## src/rtl/fir_result_reader_pkg.sv

```systemverilog
// Shared FIR package: default widths for result words and RAM addressing,
// plus the state encoding of the result reader FSM.
//   FIR_DATA_W : result word width
//   FIR_ADDR_W : coefficient/result RAM address width
//   FIR_COL_W  : column-mux select width (4:1 mux)
package fir_result_reader_pkg;

    localparam int FIR_DATA_W = 22;
    localparam int FIR_ADDR_W = 8;
    localparam int FIR_COL_W  = 2;

    typedef enum logic [1:0] {
        ST_IDLE   = 2'd0,
        ST_READ   = 2'd1,
        ST_DRAIN  = 2'd2,
        ST_FINISH = 2'd3
    } rd_state_e;

endpackage

```

## src/rtl/fir_result_reader_if.sv

```systemverilog
// Bus bundle between the result reader, the result RAM and the downstream sink.
//   RAM side   : mem_nce, mem_nwrt, mem_row, mem_col (reader -> RAM), mem_dout (RAM -> reader)
//   Sink side  : m_data, m_valid (reader -> sink), m_ready (sink -> reader)
// master = result reader, slave = RAM model plus sink.
interface fir_result_reader_if
    import fir_result_reader_pkg::*;
#(
    parameter int DATA_W = FIR_DATA_W,
    parameter int ADDR_W = FIR_ADDR_W,
    parameter int COL_W  = FIR_COL_W
);
    logic                     mem_nce;
    logic                     mem_nwrt;
    logic [ADDR_W-COL_W-1:0]  mem_row;
    logic [COL_W-1:0]         mem_col;
    logic [DATA_W-1:0]        mem_dout;
    logic [DATA_W-1:0]        m_data;
    logic                     m_valid;
    logic                     m_ready;

    modport master (
        output mem_nce, mem_nwrt, mem_row, mem_col, m_data, m_valid,
        input  mem_dout, m_ready
    );

    modport slave (
        input  mem_nce, mem_nwrt, mem_row, mem_col, m_data, m_valid,
        output mem_dout, m_ready
    );

endinterface

```

## src/rtl/fir_result_reader_skid_fifo.sv

```systemverilog
// fir_skid_fifo: 2-entry FIFO that absorbs RAM read data while the sink stalls.
//   clk, rst   : clock, synchronous active-high reset
//   push       : capture push_data this edge (caller guarantees room)
//   push_data  : word to capture
//   pop        : head is consumed this edge (ignored when empty)
//   head_data  : oldest stored word
//   head_valid : FIFO not empty
//   count      : number of stored words, 0..2
module fir_skid_fifo
    import fir_result_reader_pkg::*;
#(
    parameter int DATA_W = FIR_DATA_W
) (
    input  logic              clk,
    input  logic              rst,
    input  logic              push,
    input  logic [DATA_W-1:0] push_data,
    input  logic              pop,
    output logic [DATA_W-1:0] head_data,
    output logic              head_valid,
    output logic [1:0]        count
);

    logic [DATA_W-1:0] mem_q [2];
    logic              wr_ptr_q;
    logic              rd_ptr_q;
    logic [1:0]        count_q;
    logic              do_pop;

    assign head_valid = (count_q != 2'd0);
    assign head_data  = mem_q[rd_ptr_q];
    assign count      = count_q;
    assign do_pop     = pop && head_valid;

    // NOTE: state is written with non-blocking assignments so every register
    // samples pre-edge values regardless of statement order.
    always_ff @(posedge clk) begin
        if (rst) begin
            // NOTE: the two storage words are reset so the head reads zero after
            // reset; this is cheap at depth 2 and keeps m_data deterministic.
            mem_q[0] <= '0;
            mem_q[1] <= '0;
            wr_ptr_q <= 1'b0;
            rd_ptr_q <= 1'b0;
            count_q  <= 2'd0;
        end else begin
            if (push) begin
                mem_q[wr_ptr_q] <= push_data;
                wr_ptr_q        <= ~wr_ptr_q;
            end
            if (do_pop) begin
                rd_ptr_q <= ~rd_ptr_q;
            end
            // Simultaneous push and pop leaves the occupancy unchanged.
            case ({push, do_pop})
                2'b10:   count_q <= count_q + 2'd1;
                2'b01:   count_q <= count_q - 2'd1;
                default: count_q <= count_q;
            endcase
        end
    end

endmodule

```

## src/rtl/fir_result_reader.sv

```systemverilog
// fir_result_reader: dumps num_words consecutive words of the result RAM,
// starting at base_addr, to a valid/ready sink in address order.
//   clk, rst   : clock, synchronous active-high reset
//   start      : one-cycle dump request, honoured only when idle
//   base_addr  : first RAM address (wraps 255 -> 0)
//   num_words  : words to dump, 0..256
//   busy       : dump in progress
//   done       : one-cycle pulse after the last word is accepted
//   bus        : RAM read port and result stream (fir_result_reader_if.master)
module fir_result_reader
    import fir_result_reader_pkg::*;
#(
    parameter int DATA_W = FIR_DATA_W,
    parameter int ADDR_W = FIR_ADDR_W,
    parameter int COL_W  = FIR_COL_W
) (
    input  logic                clk,
    input  logic                rst,
    input  logic                start,
    input  logic [ADDR_W-1:0]   base_addr,
    input  logic [ADDR_W:0]     num_words,
    output logic                busy,
    output logic                done,
    fir_result_reader_if.master bus
);

    localparam logic [ADDR_W:0]   CNT_ONE  = 1;
    localparam logic [ADDR_W-1:0] ADDR_ONE = 1;

    rd_state_e         state_q, state_d;
    logic [ADDR_W-1:0] addr_q;
    logic [ADDR_W:0]   rd_left_q;
    logic [ADDR_W:0]   xfer_left_q;
    logic              rd_pend_q;
    logic [1:0]        fifo_count;
    logic              fifo_valid;
    logic [2:0]        occupancy;
    logic              issue;
    logic              accept;
    logic              xfer;

    assign xfer = fifo_valid && bus.m_ready;

    // Words issued but not yet handed to the sink, after this cycle's transfer.
    // Crediting the transfer lets a read go out every cycle while the sink keeps up.
    assign occupancy = {1'b0, fifo_count} + {2'b00, rd_pend_q} - {2'b00, xfer};

    always_comb begin
        // NOTE: every output gets a default first so no path leaves a latch behind.
        state_d = state_q;
        issue   = 1'b0;
        accept  = 1'b0;
        unique case (state_q)
            ST_IDLE: begin
                if (start) begin
                    if (num_words == '0) begin
                        state_d = ST_FINISH;
                    end else begin
                        accept  = 1'b1;
                        state_d = ST_READ;
                    end
                end
            end
            ST_READ: begin
                issue = (occupancy < 3'd2);
                if (issue && rd_left_q == CNT_ONE) begin
                    state_d = ST_DRAIN;
                end
            end
            ST_DRAIN: begin
                if (xfer && xfer_left_q == CNT_ONE) begin
                    state_d = ST_FINISH;
                end
            end
            ST_FINISH: state_d = ST_IDLE;
            default:   state_d = ST_IDLE;
        endcase
    end

    always_ff @(posedge clk) begin
        if (rst) begin
            state_q     <= ST_IDLE;
            addr_q      <= '0;
            rd_left_q   <= '0;
            xfer_left_q <= '0;
            rd_pend_q   <= 1'b0;   // drops any read still in flight
        end else begin
            state_q   <= state_d;
            rd_pend_q <= issue;
            if (accept) begin
                addr_q      <= base_addr;
                rd_left_q   <= num_words;
                xfer_left_q <= num_words;
            end else begin
                if (issue) begin
                    addr_q    <= addr_q + ADDR_ONE;
                    rd_left_q <= rd_left_q - CNT_ONE;
                end
                if (xfer) begin
                    xfer_left_q <= xfer_left_q - CNT_ONE;
                end
            end
        end
    end

    // RAM data is valid the cycle after the enabled edge, so capture on rd_pend_q.
    fir_skid_fifo #(
        .DATA_W (DATA_W)
    ) u_fifo (
        .clk        (clk),
        .rst        (rst),
        .push       (rd_pend_q),
        .push_data  (bus.mem_dout),
        .pop        (bus.m_ready),
        .head_data  (bus.m_data),
        .head_valid (fifo_valid),
        .count      (fifo_count)
    );

    assign bus.m_valid  = fifo_valid;
    assign bus.mem_nce  = ~issue;
    assign bus.mem_nwrt = 1'b1;
    assign bus.mem_row  = addr_q[ADDR_W-1:COL_W];
    assign bus.mem_col  = addr_q[COL_W-1:0];
    assign busy         = (state_q == ST_READ) || (state_q == ST_DRAIN);
    assign done         = (state_q == ST_FINISH);

endmodule
```

## src/flat_wrapper.sv

```systemverilog
// flat-port wrapper written by rule: the top's interface ports become plain ports
module fir_result_reader_flat import fir_result_reader_pkg::*;
#(
    parameter int DATA_W = FIR_DATA_W,
    parameter int ADDR_W = FIR_ADDR_W,
    parameter int COL_W  = FIR_COL_W
)
  (clk, rst, start, base_addr, num_words, busy, done, bus_mem_nce, bus_mem_nwrt, bus_mem_row, bus_mem_col, bus_m_data, bus_m_valid, bus_mem_dout, bus_m_ready);
  fir_result_reader_if #(.DATA_W(DATA_W), .ADDR_W(ADDR_W), .COL_W(COL_W)) bus_i ();
  input  logic clk;
  input  logic rst;
  input  logic start;
  input  logic [ADDR_W-1:0] base_addr;
  input  logic [ADDR_W:0] num_words;
  output logic busy;
  output logic done;
  output wire logic [$bits(bus_i.mem_nce)-1:0] bus_mem_nce;
  output wire logic [$bits(bus_i.mem_nwrt)-1:0] bus_mem_nwrt;
  output wire logic [$bits(bus_i.mem_row)-1:0] bus_mem_row;
  output wire logic [$bits(bus_i.mem_col)-1:0] bus_mem_col;
  output wire logic [$bits(bus_i.m_data)-1:0] bus_m_data;
  output wire logic [$bits(bus_i.m_valid)-1:0] bus_m_valid;
  input wire logic [$bits(bus_i.mem_dout)-1:0] bus_mem_dout;
  input wire logic [$bits(bus_i.m_ready)-1:0] bus_m_ready;
  assign bus_mem_nce = bus_i.mem_nce;
  assign bus_mem_nwrt = bus_i.mem_nwrt;
  assign bus_mem_row = bus_i.mem_row;
  assign bus_mem_col = bus_i.mem_col;
  assign bus_m_data = bus_i.m_data;
  assign bus_m_valid = bus_i.m_valid;
  assign bus_i.mem_dout = bus_mem_dout;
  assign bus_i.m_ready = bus_m_ready;
  fir_result_reader #(.DATA_W(DATA_W), .ADDR_W(ADDR_W), .COL_W(COL_W)) u_core (.clk(clk), .rst(rst), .start(start), .base_addr(base_addr), .num_words(num_words), .busy(busy), .done(done), .bus(bus_i));
endmodule
```

## config.mk

```make
export PLATFORM = asap7
export DESIGN_NAME = fir_result_reader_flat
export DESIGN_NICKNAME = d
export VERILOG_FILES = /design/src/rtl/fir_result_reader_pkg.sv /design/src/rtl/fir_result_reader_if.sv /design/src/rtl/fir_result_reader_skid_fifo.sv /design/src/rtl/fir_result_reader.sv /design/src/flat_wrapper.sv
export SDC_FILE = /design/constraint.sdc
export NUM_CORES = 1
export LEC_CHECK = 0
export ABC_AREA = 1
export ABC_CLOCK_PERIOD_IN_PS = 631
export BUFFER_PORTS_ARGS = -buffer_cell BUFx2_ASAP7_75t_R
export CORE_MARGIN = 1.5
export CORE_UTILIZATION = 45
export CORNER = BC
export DETAILED_ROUTE_END_ITERATION = 8
export PLACE_DENSITY = 0.67
export SLEW_MARGIN = 0
export SYNTH_ARGS = -nofsm -noshare
export SYNTH_HDL_FRONTEND = slang
export SYNTH_HIERARCHICAL = 1
export SYNTH_MINIMUM_KEEP_SIZE = 0
export SYNTH_SLANG_ARGS = --single-unit
```

## constraint.sdc

```tcl
# times in ps, capacitances in fF
create_clock -name clk -period 631 [get_ports clk]
set_input_delay 63.1 -clock clk [delete_from_list [all_inputs] [get_ports clk]]
set_output_delay 63.1 -clock clk [all_outputs]
set_load 1 [all_outputs]
```

==> results of run 1 <==
## area by class of cell
type / count / area (um^2)
flip-flops and latches: 78 / 22.74
inverters: 90 / 4.199
tie cells: 1 / 0.04374
repair buffers: 77 / 5.628
fillers: 714 / 66.92
clock inverters: 5 / 0.4228
well taps: 86 / 2.508
clock buffers: 11 / 1.064
multi-input cells: 295 / 33.14
## flip-flops by register name, indices dropped and copies added, names as in the netlist, named ones only
signal	count
u_core/rd_left_q	9
u_core/state_q	2
u_core/rd_pend_q	1
u_core/u_fifo/count	2
u_core/u_fifo/wr_ptr_q	1
u_core/addr_q	8
u_core/u_fifo/rd_ptr_q	1
u_core/u_fifo/mem_q	44
u_core/xfer_left_q	9
## stage by stage
stage / instance area [um^2] / hold slack (ps)
after global placement: 68.26 / 34.06
after floorplan: 62.53 / 33.37
after global routing: 69.75 / 25.00
after CTS: 69.75 / 26.83
after detailed placement: 68.26 / 34.41
final: 69.75 / 28.34
## final timing paths
check / endpoint / startpoint / slack, ps
worst max-delay path: bus_mem_nce / u_core/u_fifo/count[0]$_SDFFE_PP0P_ / 331
worst min-delay path: u_core/addr_q[3]$_SDFFE_PP0P_ / base_addr[3] / 28
worst max register to register: u_core/rd_left_q[6]$_SDFFE_PP0P_ / u_core/state_q[1]$_SDFFE_PP0P_ / 336
worst min register to register: u_core/u_fifo/mem_q[0][8]$_SDFFCE_PN0P_ / u_core/u_fifo/mem_q[0][8]$_SDFFCE_PN0P_ / 34
## logic make-up (layout without fill, tap and decap cells)
logic type,after synthesis,after routing,share of synthesized area (%)
other cells,1,1,0.06995
compound gates,143,143,27.33
buf+inv,113,183,10.56
simple gates,137,137,21.80
flops,78,78,36.37
xor+xnor,15,15,3.870
## worst reg2reg max path: cells and delay by family (launching register included)
family	cells	stage delay, ps
simple gates	4	140
buf+inv	2	73
flops	1	53
compound gates	2	17
## placed cells by master, fill, tap and decap left out, drive strengths merged, types with 2 or more instances in the layout
cell	netlist	final
OAI22	44	44
OA21	18	18
OR2	2	2
AO21	27	27
NAND2	50	50
AND4	5	5
NAND3	11	11
AND3	6	6
OAI21	11	11
NOR3	3	3
DFFHQN	78	78
XOR2	14	14
NOR2	48	48
AOI22	4	4
AOI21	38	38
INV	90	95
AND2	11	11
BUF	23	88
## power breakdown
group | total (mW) | internal [mW] | leakage, nW | switching (mW)
registers | 0.282 | 0.247 | 12.8 | 0.0352
logic | 0.365 | 0.159 | 26.9 | 0.206
clock network | 0.112 | 0.0432 | 1.08 | 0.0685
## layer usage
layer	global-route usage (%)	wire [um]	share of wire (%)
M4	2.609	92	8.2
M2	14.43	473	42
M7	0	0	0
M5	2.003	37	3.3
M6	0	0	0
M3	12.49	515	46
==> metrics.yaml, run 1 <==
drc: 0
worst_slack_ps: 331.3
io_buffer_count: 76
async_flop_share_pct: 0
grt_use_total_pct: 6.459
synth_cells: 487
final-setup-viol-count: 0
holdPathStages: 3
r2r_cells: 8
cts_sinks: 78
synth_most_common_cell: "INVx1"
grt_pass1_wl_um: 1810
crit_path_frequent_cell: "NAND2x2"
yosysUniqueCellTypes: 35
antenna_cells: 0
postRouteAntennaNets: 0
num_vias: 4053
end_kind: "output port"
ys_ff_latch: 78
yosysTopAreaCell: "DFFHQNx1"
cts.clk_slew.worst_paths_ps: 19
boundaryPins: 78
max_slew_margin_pct: 33.02
yosys-top-cells-area: "DFFHQNx1 36%, OAI22x1 10%, AOI21x1 7.1%"
root_buffer: "BUFx4"
cts_made_buffers: 9
gp_congestion: 0.5401
start_util_pct: 45.75
period_share_pct: 47.50
p_leak_nw: 40.80
place_hpwl_um: 842.8
hold_viol: 0
areaGrowthSynthToFinish_pct: 11.54
path_buf_inv: 1
hold_path_class: "input port to flip-flop"
critPathMaxFanout: 11
critPathKind: "flip-flop to output port"
grt_max_degree: 45
max_stage_delay_ps: 52
grt_pass1_vias: 3944
ys_warn_count: 34
drive_gt1_share_pct: 27.65
cts_tree: "done"
synth_flop_cell: "DFFHQNx1"
slew_viol_final: 0
dpl.cell_count: 627
rsz0062_at_grt: "false"
status: "finished, final reports clean"
power_density_mw_per_mm2: 10880
syn_area_um2: 62.53
overflow: 0
place_ws_ps: 309.8
instances_no_fill: 643
avgSynthCellArea_um2: 0.1284
avgRoutedWirePerCell_um: 1.742
period_needed_ps: 299.7
path_cells: "NAND2x2, NAND2x1, AND3x1, AOI21x1, NAND2x2, BUFx2"
synth_seq_area_share_pct: 36.37
drt_iter0_drc: 79
die_x_um: 14.79
startpoint_type: "flip-flop"
p_total_uw: 758.6
cp_top_family: "simple AND/OR/NAND/NOR gates"
fin_tns_setup_ps: 0
ir_drop_v: 0.002817
cp_slowest_cell: "DFFHQNx1"
synth_nets: 530
synth_top_area_share_pct: 36.37
worstSetupPathDepth: 6
tightestPinTransition_ps: 214.3
fmax_mhz: 3337
synth_commonest_cells: "81 x INVx1, 78 x DFFHQNx1, 47 x NOR2x1"
cts_buffer_depth: 2
fin_util_pct: 51.03
worstPathRequired_ps: 568
viasPerCell: 6.303
final_nets: 595
dieArea_um2: 218.7
dieHeight_um: 14.79
clk_latency_ps: 47
cts_setup_buffers: 0
cp.arrival_ps: 237
ctsHoldBuffers: 0
skew_ps: 2.570
htreeDepth: 3
core_region_area_um2: 136.7
dr.pass1.iters: 4
cap_violations: 0
cts_resized: 0
rows: 43
routed_wirelength_um: 1120
Note: power is estimated with default switching activity, not from simulation.
==> run 2: changes to the inputs <==
ABC_CLOCK_PERIOD_IN_PS = 300   (was 631)
clock period = 300 ps   (was 631 ps; I/O delays follow)
==> run 2 against run 1 <==
Effect of this change:
- setup slack lost 300 ps
- die area is the same
- cell count grew 4.7%
- via count grew 3.3%
- clock power grew to 2.9 times the previous value
- core utilization grew 2.2 points
- combinational power grew 110%
- worst hold slack lost 23 ps
- global-route usage grew 0.46 points
==> metrics.yaml, run 2 (synthesized netlist as in run 1, its figures left out) <==
wl_m3_um: 567  # +10%
ir_drop_v: 0.005861  # +110%
tightestPinTransition_ps: 105.6  # -108.7 ps
startpoint_type: "flip-flop"
seq_area_um2: 22.74  # unchanged
clkPwrFrac_pct: 19.0  # +4.3 points
period_needed_ps: 264.5
routed_wirelength_um: 1176  # +5.0%
final_cell_mix: "102 x BUFx2, 81 x INVx1, 78 x DFFHQNx1, 47 x NOR2x1, 45 x NAND2x1"
cts.clk_slew.worst_paths_ps: 19  # about the same
skew_ps: 3.051  # +0.4808 ps
critPathMaxFanout: 11  # unchanged
power_density_mw_per_mm2: 23150  # +110%
final_nets: 626  # +5.2%
max_slew_margin_pct: 67.00  # +34 points
final-setup-viol-count: 0  # unchanged
root_buffer: "BUFx4"
end_kind: "output port"
overflow: 0  # unchanged
pwr-share-comb_pct: 45.8  # -2.3 points
m4_length_um: 75  # -18%
cp_slowest_cell: "DFFHQNx1"
largest_register: "u_core/u_fifo/mem_q"
crit_path_frequent_cell: "NAND2x2"
worst_slack_ps: 35.47  # -295.8 ps
start_util_pct: 45.75  # unchanged
htreeDepth: 3  # unchanged
hold_path_class: "input port to flip-flop"
rsz0062_at_grt: "false"
grt_use_total_pct: 6.915  # +0.46 points
p_total_mw: 1.684  # +120%
seqPwrFrac_pct: 35.2  # -2.0 points
m4_usage_pct: 1.929  # -0.68 points
busiest_layer: "M2"
cts_setup_buffers: 0  # unchanged
io_buffer_count: 76  # unchanged
reg_top3: "u_core/u_fifo/mem_q (44), u_core/rd_left_q (9), u_core/xfer_left_q (9)"
fin_tns_setup_ps: 0  # unchanged
place_hpwl_um: 875.3  # +3.9%
p_int_mw: 1.029  # +130%
gp_congestion: 0.5448  # +0.87%
cts_buffer_depth: 2  # unchanged
swShare_pct: 38.91  # -1.9 points
drc: 0  # unchanged
max_stage_delay_ps: 52  # about the same
cts_made_buffers: 9  # unchanged
cts_tree: "done"
num_vias: 4187  # +3.3%
fmax_mhz: 3780
antenna_cells: 0  # unchanged
grt_max_degree: 45  # unchanged
dr.pass1.iters: 4  # unchanged
p_leak_nw: 43.21  # +5.9%
boundaryPins: 78  # unchanged
die_x_um: 14.79  # unchanged
wl_m2_um: 493  # +4.2%
dieArea_um2: 218.7  # unchanged
place_ws_ps: 61.11  # -248.7 ps
m2_usage_pct: 15.75  # +1.3 points
cp.arrival_ps: 235  # -2 ps
grt_pass1_vias: 4129  # +4.7%
worstPathRequired_ps: 270  # -298 ps
clk_latency_ps: 48  # about the same
status: "finished, final reports clean"
largest_reg_flops: 44  # unchanged
critPathKind: "flip-flop to output port"
cap_violations: 0  # unchanged
hold_viol: 0  # unchanged
viasPerCell: 6.221  # -1.3%
drive_gt1_share_pct: 31.35  # +3.7 points
rows: 43  # unchanged
dieHeight_um: 14.79  # unchanged
m3_usage_pct: 13.59  # +1.1 points
nFillCells: 756  # +5.9%
avgRoutedWirePerCell_um: 1.747  # +0.32%
cts_sinks: 78  # unchanged
areaGrowthSynthToFinish_pct: 16.34
postRouteAntennaNets: 0  # unchanged
drt_iter0_drc: 89  # +13%
p_switching_uw: 655.2  # +110%
core_region_area_um2: 136.7  # unchanged
period_share_pct: 88.18
slew_viol_final: 0  # unchanged
layout_commonest_cell: "BUFx2"
grt_pass1_wl_um: 1947  # +7.6%
multiInputGateArea_um2: 33.14  # unchanged
path_cells: "NAND2x2, NAND2x1, AND3x1, AOI21x1, NAND2x2, BUFx2"
run 2: changes by cell type in the layout (fill, tap and decap cells not counted), sizes merged:
cell | before | now
BUF | 88 | 120
INV | 95 | 93
run 2: metal layers:
layer / part of all wire, % / up-vias
M7: 0 / -
M4: 6.4 / 41
M2: 42 / 2208
M3: 48 / 175
M6: 0 / 0
M5: 3.3 / 0
M1: - / 1763
run 2: path summary, 6_finish.rpt:
check | startpoint | end | slack, ps | cells past startpoint
min | base_addr[6] | u_core/addr_q[6]$_SDFFE_PP0P_ | 6 | 4
min reg2reg | u_core/u_fifo/mem_q[0][2]$_SDFFCE_PN0P_ | u_core/u_fifo/mem_q[0][2]$_SDFFCE_PN0P_ | 34 | 1
max | u_core/u_fifo/count[0]$_SDFFE_PP0P_ | bus_mem_nce | 35 | 6
max reg2reg | u_core/u_fifo/count[0]$_SDFFE_PP0P_ | u_core/addr_q[7]$_SDFFE_PP0P_ | 58 | 9
run 2: metrics by stage:
stage	std cells	util (%)	hold WS (ps)	cell area [um^2]
finish	673	53.23	5.683	72.75
global route	673	53.23	2.965	72.75
CTS	673	53.23	3.728	72.75
detailed placement	632	50.27	34.49	68.70
global placement	632	50.27	34.04	68.70
floorplan	487	-	24.73	62.53
run 2: critical path, delay by kind of cell (launching register included):
family	cells	cell delay (ps)
buf+inv	1	22
compound gates	1	12
simple gates	4	97
flops	1	52
run 2: what timing repair did:
action / in CTS / in global routing
hold endpoints to repair: 48 / 0
hold buffers: 26 / 0
gates resized for setup: 0 / 0
run 2: layout make-up:
class,count,area share [%]
repair buffers,108,10.94
clock buffers,12,2.625
multi-input cells,295,45.55
inverters,90,5.772
well taps,86,3.447
clock inverters,3,0.3407
flip-flops and latches,78,31.26
tie cells,1,0.06012
run 2: power by group through the flow:
stage	Combinational, mW	Sequential (mW)	Clock [mW]
4_1_cts	0.778	0.593	0.324
2_1_floorplan	0.699	0.601	0
5_1_grt	0.812	0.597	0.335
3_5_place_dp	0.768	0.609	0
3_3_place_gp	0.763	0.608	0
6_report	0.772	0.593	0.320
==> run 3: changes to the inputs <==
RECOVER_POWER = 50   (was not set)
==> run 3 against run 2 <==
Effect of this change:
- total power shrank 0.26%
- setup slack got worse by 8.4 ps
- first-iteration DRC count stayed put
- critical path type unchanged
- cell count unchanged
- wire length unchanged
- largest power group unchanged
- global-route usage unchanged
- core utilization down 0.16 points
- clock skew about the same
- largest cell class unchanged
==> metrics.yaml, run 3 (synthesized netlist as in run 1, its figures left out) <==
antenna_cells: 0  # unchanged
cp_slowest_cell: "DFFHQNx1"
gp_congestion: 0.5448  # unchanged
drc: 0  # unchanged
crit-reg2reg-launch: "u_core/u_fifo/count[0]$_SDFFE_PP0P_"
core_region_area_um2: 136.7  # unchanged
cp.arrival_ps: 243  # +8 ps
dr.pass1.iters: 4  # unchanged
nFillCells: 759  # +0.40%
worstPathRequired_ps: 270  # about the same
place_hpwl_um: 875.3  # unchanged
cp_top_family: "simple AND/OR/NAND/NOR gates"
end_kind: "output port"
final_nets: 626  # unchanged
largest_reg_flops: 44  # unchanged
seq_area_um2: 22.74  # unchanged
startpoint_type: "flip-flop"
critPathKind: "flip-flop to output port"
pwr-share-comb_pct: 45.8  # about the same
start_util_pct: 45.75  # unchanged
areaGrowthSynthToFinish_pct: 15.99
r2r_cells: 9  # unchanged
reg_top3: "u_core/u_fifo/mem_q (44), u_core/rd_left_q (9), u_core/xfer_left_q (9)"
layout_commonest_cell: "BUFx2"
htreeDepth: 3  # unchanged
max_stage_delay_ps: 49  # -3 ps
holdPathStages: 4  # unchanged
clk_latency_ps: 48  # about the same
cts_tree: "done"
cts_buffer_depth: 2  # unchanged
p_int_mw: 1.027  # -0.13%
grt_max_degree: 45  # unchanged
avgRoutedWirePerCell_um: 1.747  # unchanged
io_buffer_count: 76  # unchanged
path_cells: "NAND2x1, NAND2x1, AND3x1, AOI21x1, NAND2x2, BUFx2"
num_vias: 4189  # +0.048%
crit_path_frequent_cell: "NAND2x1"
reg2reg_setup_slack_ps: 49  # -8 ps
fmax_mhz: 3663  # -3.1%
dieArea_um2: 218.7  # unchanged
seqPwrFrac_pct: 35.1  # about the same
drt_iter0_drc: 89  # unchanged
r2r-end: "u_core/addr_q[7]$_SDFFE_PP0P_"
hp-start: "base_addr[6]"
tightestPinTransition_ps: 105.6  # unchanged
hold_path_class: "input port to flip-flop"
grt_use_total_pct: 6.915  # unchanged
slew_viol_final: 0  # unchanged
holdPathEnd: "u_core/addr_q[6]$_SDFFE_PP0P_"
cts_made_buffers: 9  # unchanged
grt_pass1_wl_um: 1947  # unchanged
postRouteAntennaNets: 0  # unchanged
cap_violations: 0  # unchanged
cts_sinks: 78  # unchanged
rsz0062_at_grt: "false"
period_needed_ps: 273.0  # +8.446 ps
multiInputGateArea_um2: 33.08  # -0.18%
drive_gt1_share_pct: 30.32  # -1.0 points
cts_setup_buffers: 0  # unchanged
hold_viol: 0  # unchanged
routed_wirelength_um: 1176  # unchanged
critPathMaxFanout: 11  # unchanged
viasPerCell: 6.224  # about the same
p_total_mw: 1.680  # -0.26%
die_x_um: 14.79  # unchanged
p_switching_uw: 652.2  # -0.46%
root_buffer: "BUFx4"
skew_ps: 3.052  # +0.0004600 ps
cts.clk_slew.worst_paths_ps: 19  # about the same
status: "finished, final reports clean"
grt_pass1_vias: 4129  # unchanged
power_density_mw_per_mm2: 23160  # about the same
boundaryPins: 78  # unchanged
largest_register: "u_core/u_fifo/mem_q"
final-setup-viol-count: 0  # unchanged
clkPwrFrac_pct: 19.1  # about the same
overflow: 0  # unchanged
fin_tns_setup_ps: 0  # unchanged
max_slew_margin_pct: 67.00  # unchanged
rows: 43  # unchanged
path_buf_inv: 1  # unchanged
final_cell_mix: "105 x BUFx2, 86 x INVx1, 78 x DFFHQNx1, 47 x NOR2x1, 46 x NAND2x1"
p_leak_nw: 42.86  # -0.80%
swShare_pct: 38.83  # -0.079 points
ir_drop_v: 0.005860  # about the same
dieHeight_um: 14.79  # unchanged
period_share_pct: 90.99  # +2.8 points
run 3: tightest hold or removal path, stage by stage:
cell     delay [ps]
BUFx2            10
AND2x2           13
AOI21x1           6
AOI21x1           6
run 3: through the flow:
| stage | area [um^2] | cells | setup WS [ps] | utilization (%) | hold slack, ps |
|---|---|---|---|---|---|
| global route | 72.54 | 673 | 17.26 | 53.07 | 2.965 |
| floorplan | 62.53 | 487 | 89.99 | - | 24.73 |
| detailed placement | 68.70 | 632 | 61.11 | 50.27 | 34.49 |
| finish | 72.54 | 673 | 27.02 | 53.07 | 5.684 |
| global placement | 68.70 | 632 | 65.62 | 50.27 | 34.04 |
| CTS | 72.75 | 673 | 34.62 | 53.23 | 3.728 |
run 3: power groups by stage:
stage / Clock (mW) / Sequential [mW] / Combinational [mW]
after floorplan: 0 / 0.601 / 0.699
after global placement: 0 / 0.608 / 0.763
after detailed placement: 0 / 0.609 / 0.768
after CTS: 0.324 / 0.593 / 0.778
after global routing: 0.335 / 0.595 / 0.810
final: 0.320 / 0.590 / 0.770
run 3: layout make-up:
class / instances / area share [%]
multi-input combinational: 295 / 45.61
sequential: 78 / 31.36
timing repair buffer: 108 / 10.91
inverter: 90 / 5.628
tap: 86 / 3.457
clock buffer: 12 / 2.633
clock inverter: 3 / 0.3417
tie: 1 / 0.06030
run 3: worst max-delay path by stage:
stage	from	end	slack, ps	cells past startpoint
final	u_core/u_fifo/count[0]$_SDFFE_PP0P_	bus_mem_nce	27	6
after global routing	u_core/u_fifo/count[0]$_SDFFE_PP0P_	bus_mem_nce	17	6
after floorplan	u_core/u_fifo/count[0]$_SDFFE_PP0P_	u_core/addr_q[6]$_SDFFE_PP0P_	90	10
after global placement	u_core/u_fifo/count[0]$_SDFFE_PP0P_	u_core/addr_q[5]$_SDFFE_PP0P_	66	10
after CTS	u_core/u_fifo/count[0]$_SDFFE_PP0P_	bus_mem_nce	35	6
after detailed placement	u_core/u_fifo/count[0]$_SDFFE_PP0P_	u_core/rd_left_q[5]$_SDFFE_PP0P_	61	10
run 3: what timing repair did:
action | in CTS | in global routing
hold buffers | 26 | 0
gates resized for setup | 0 | 0
hold endpoints to repair | 48 | 0
run 3: layer usage:
layer | GRT usage, % | routed length [um] | up-vias
M7 | 0 | 0 | -
M6 | 0 | 0 | 0
M5 | 2.404 | 39 | 0
M4 | 1.929 | 76 | 41
M3 | 13.59 | 566 | 179
M2 | 15.75 | 493 | 2206
M1 | - | - | 1763
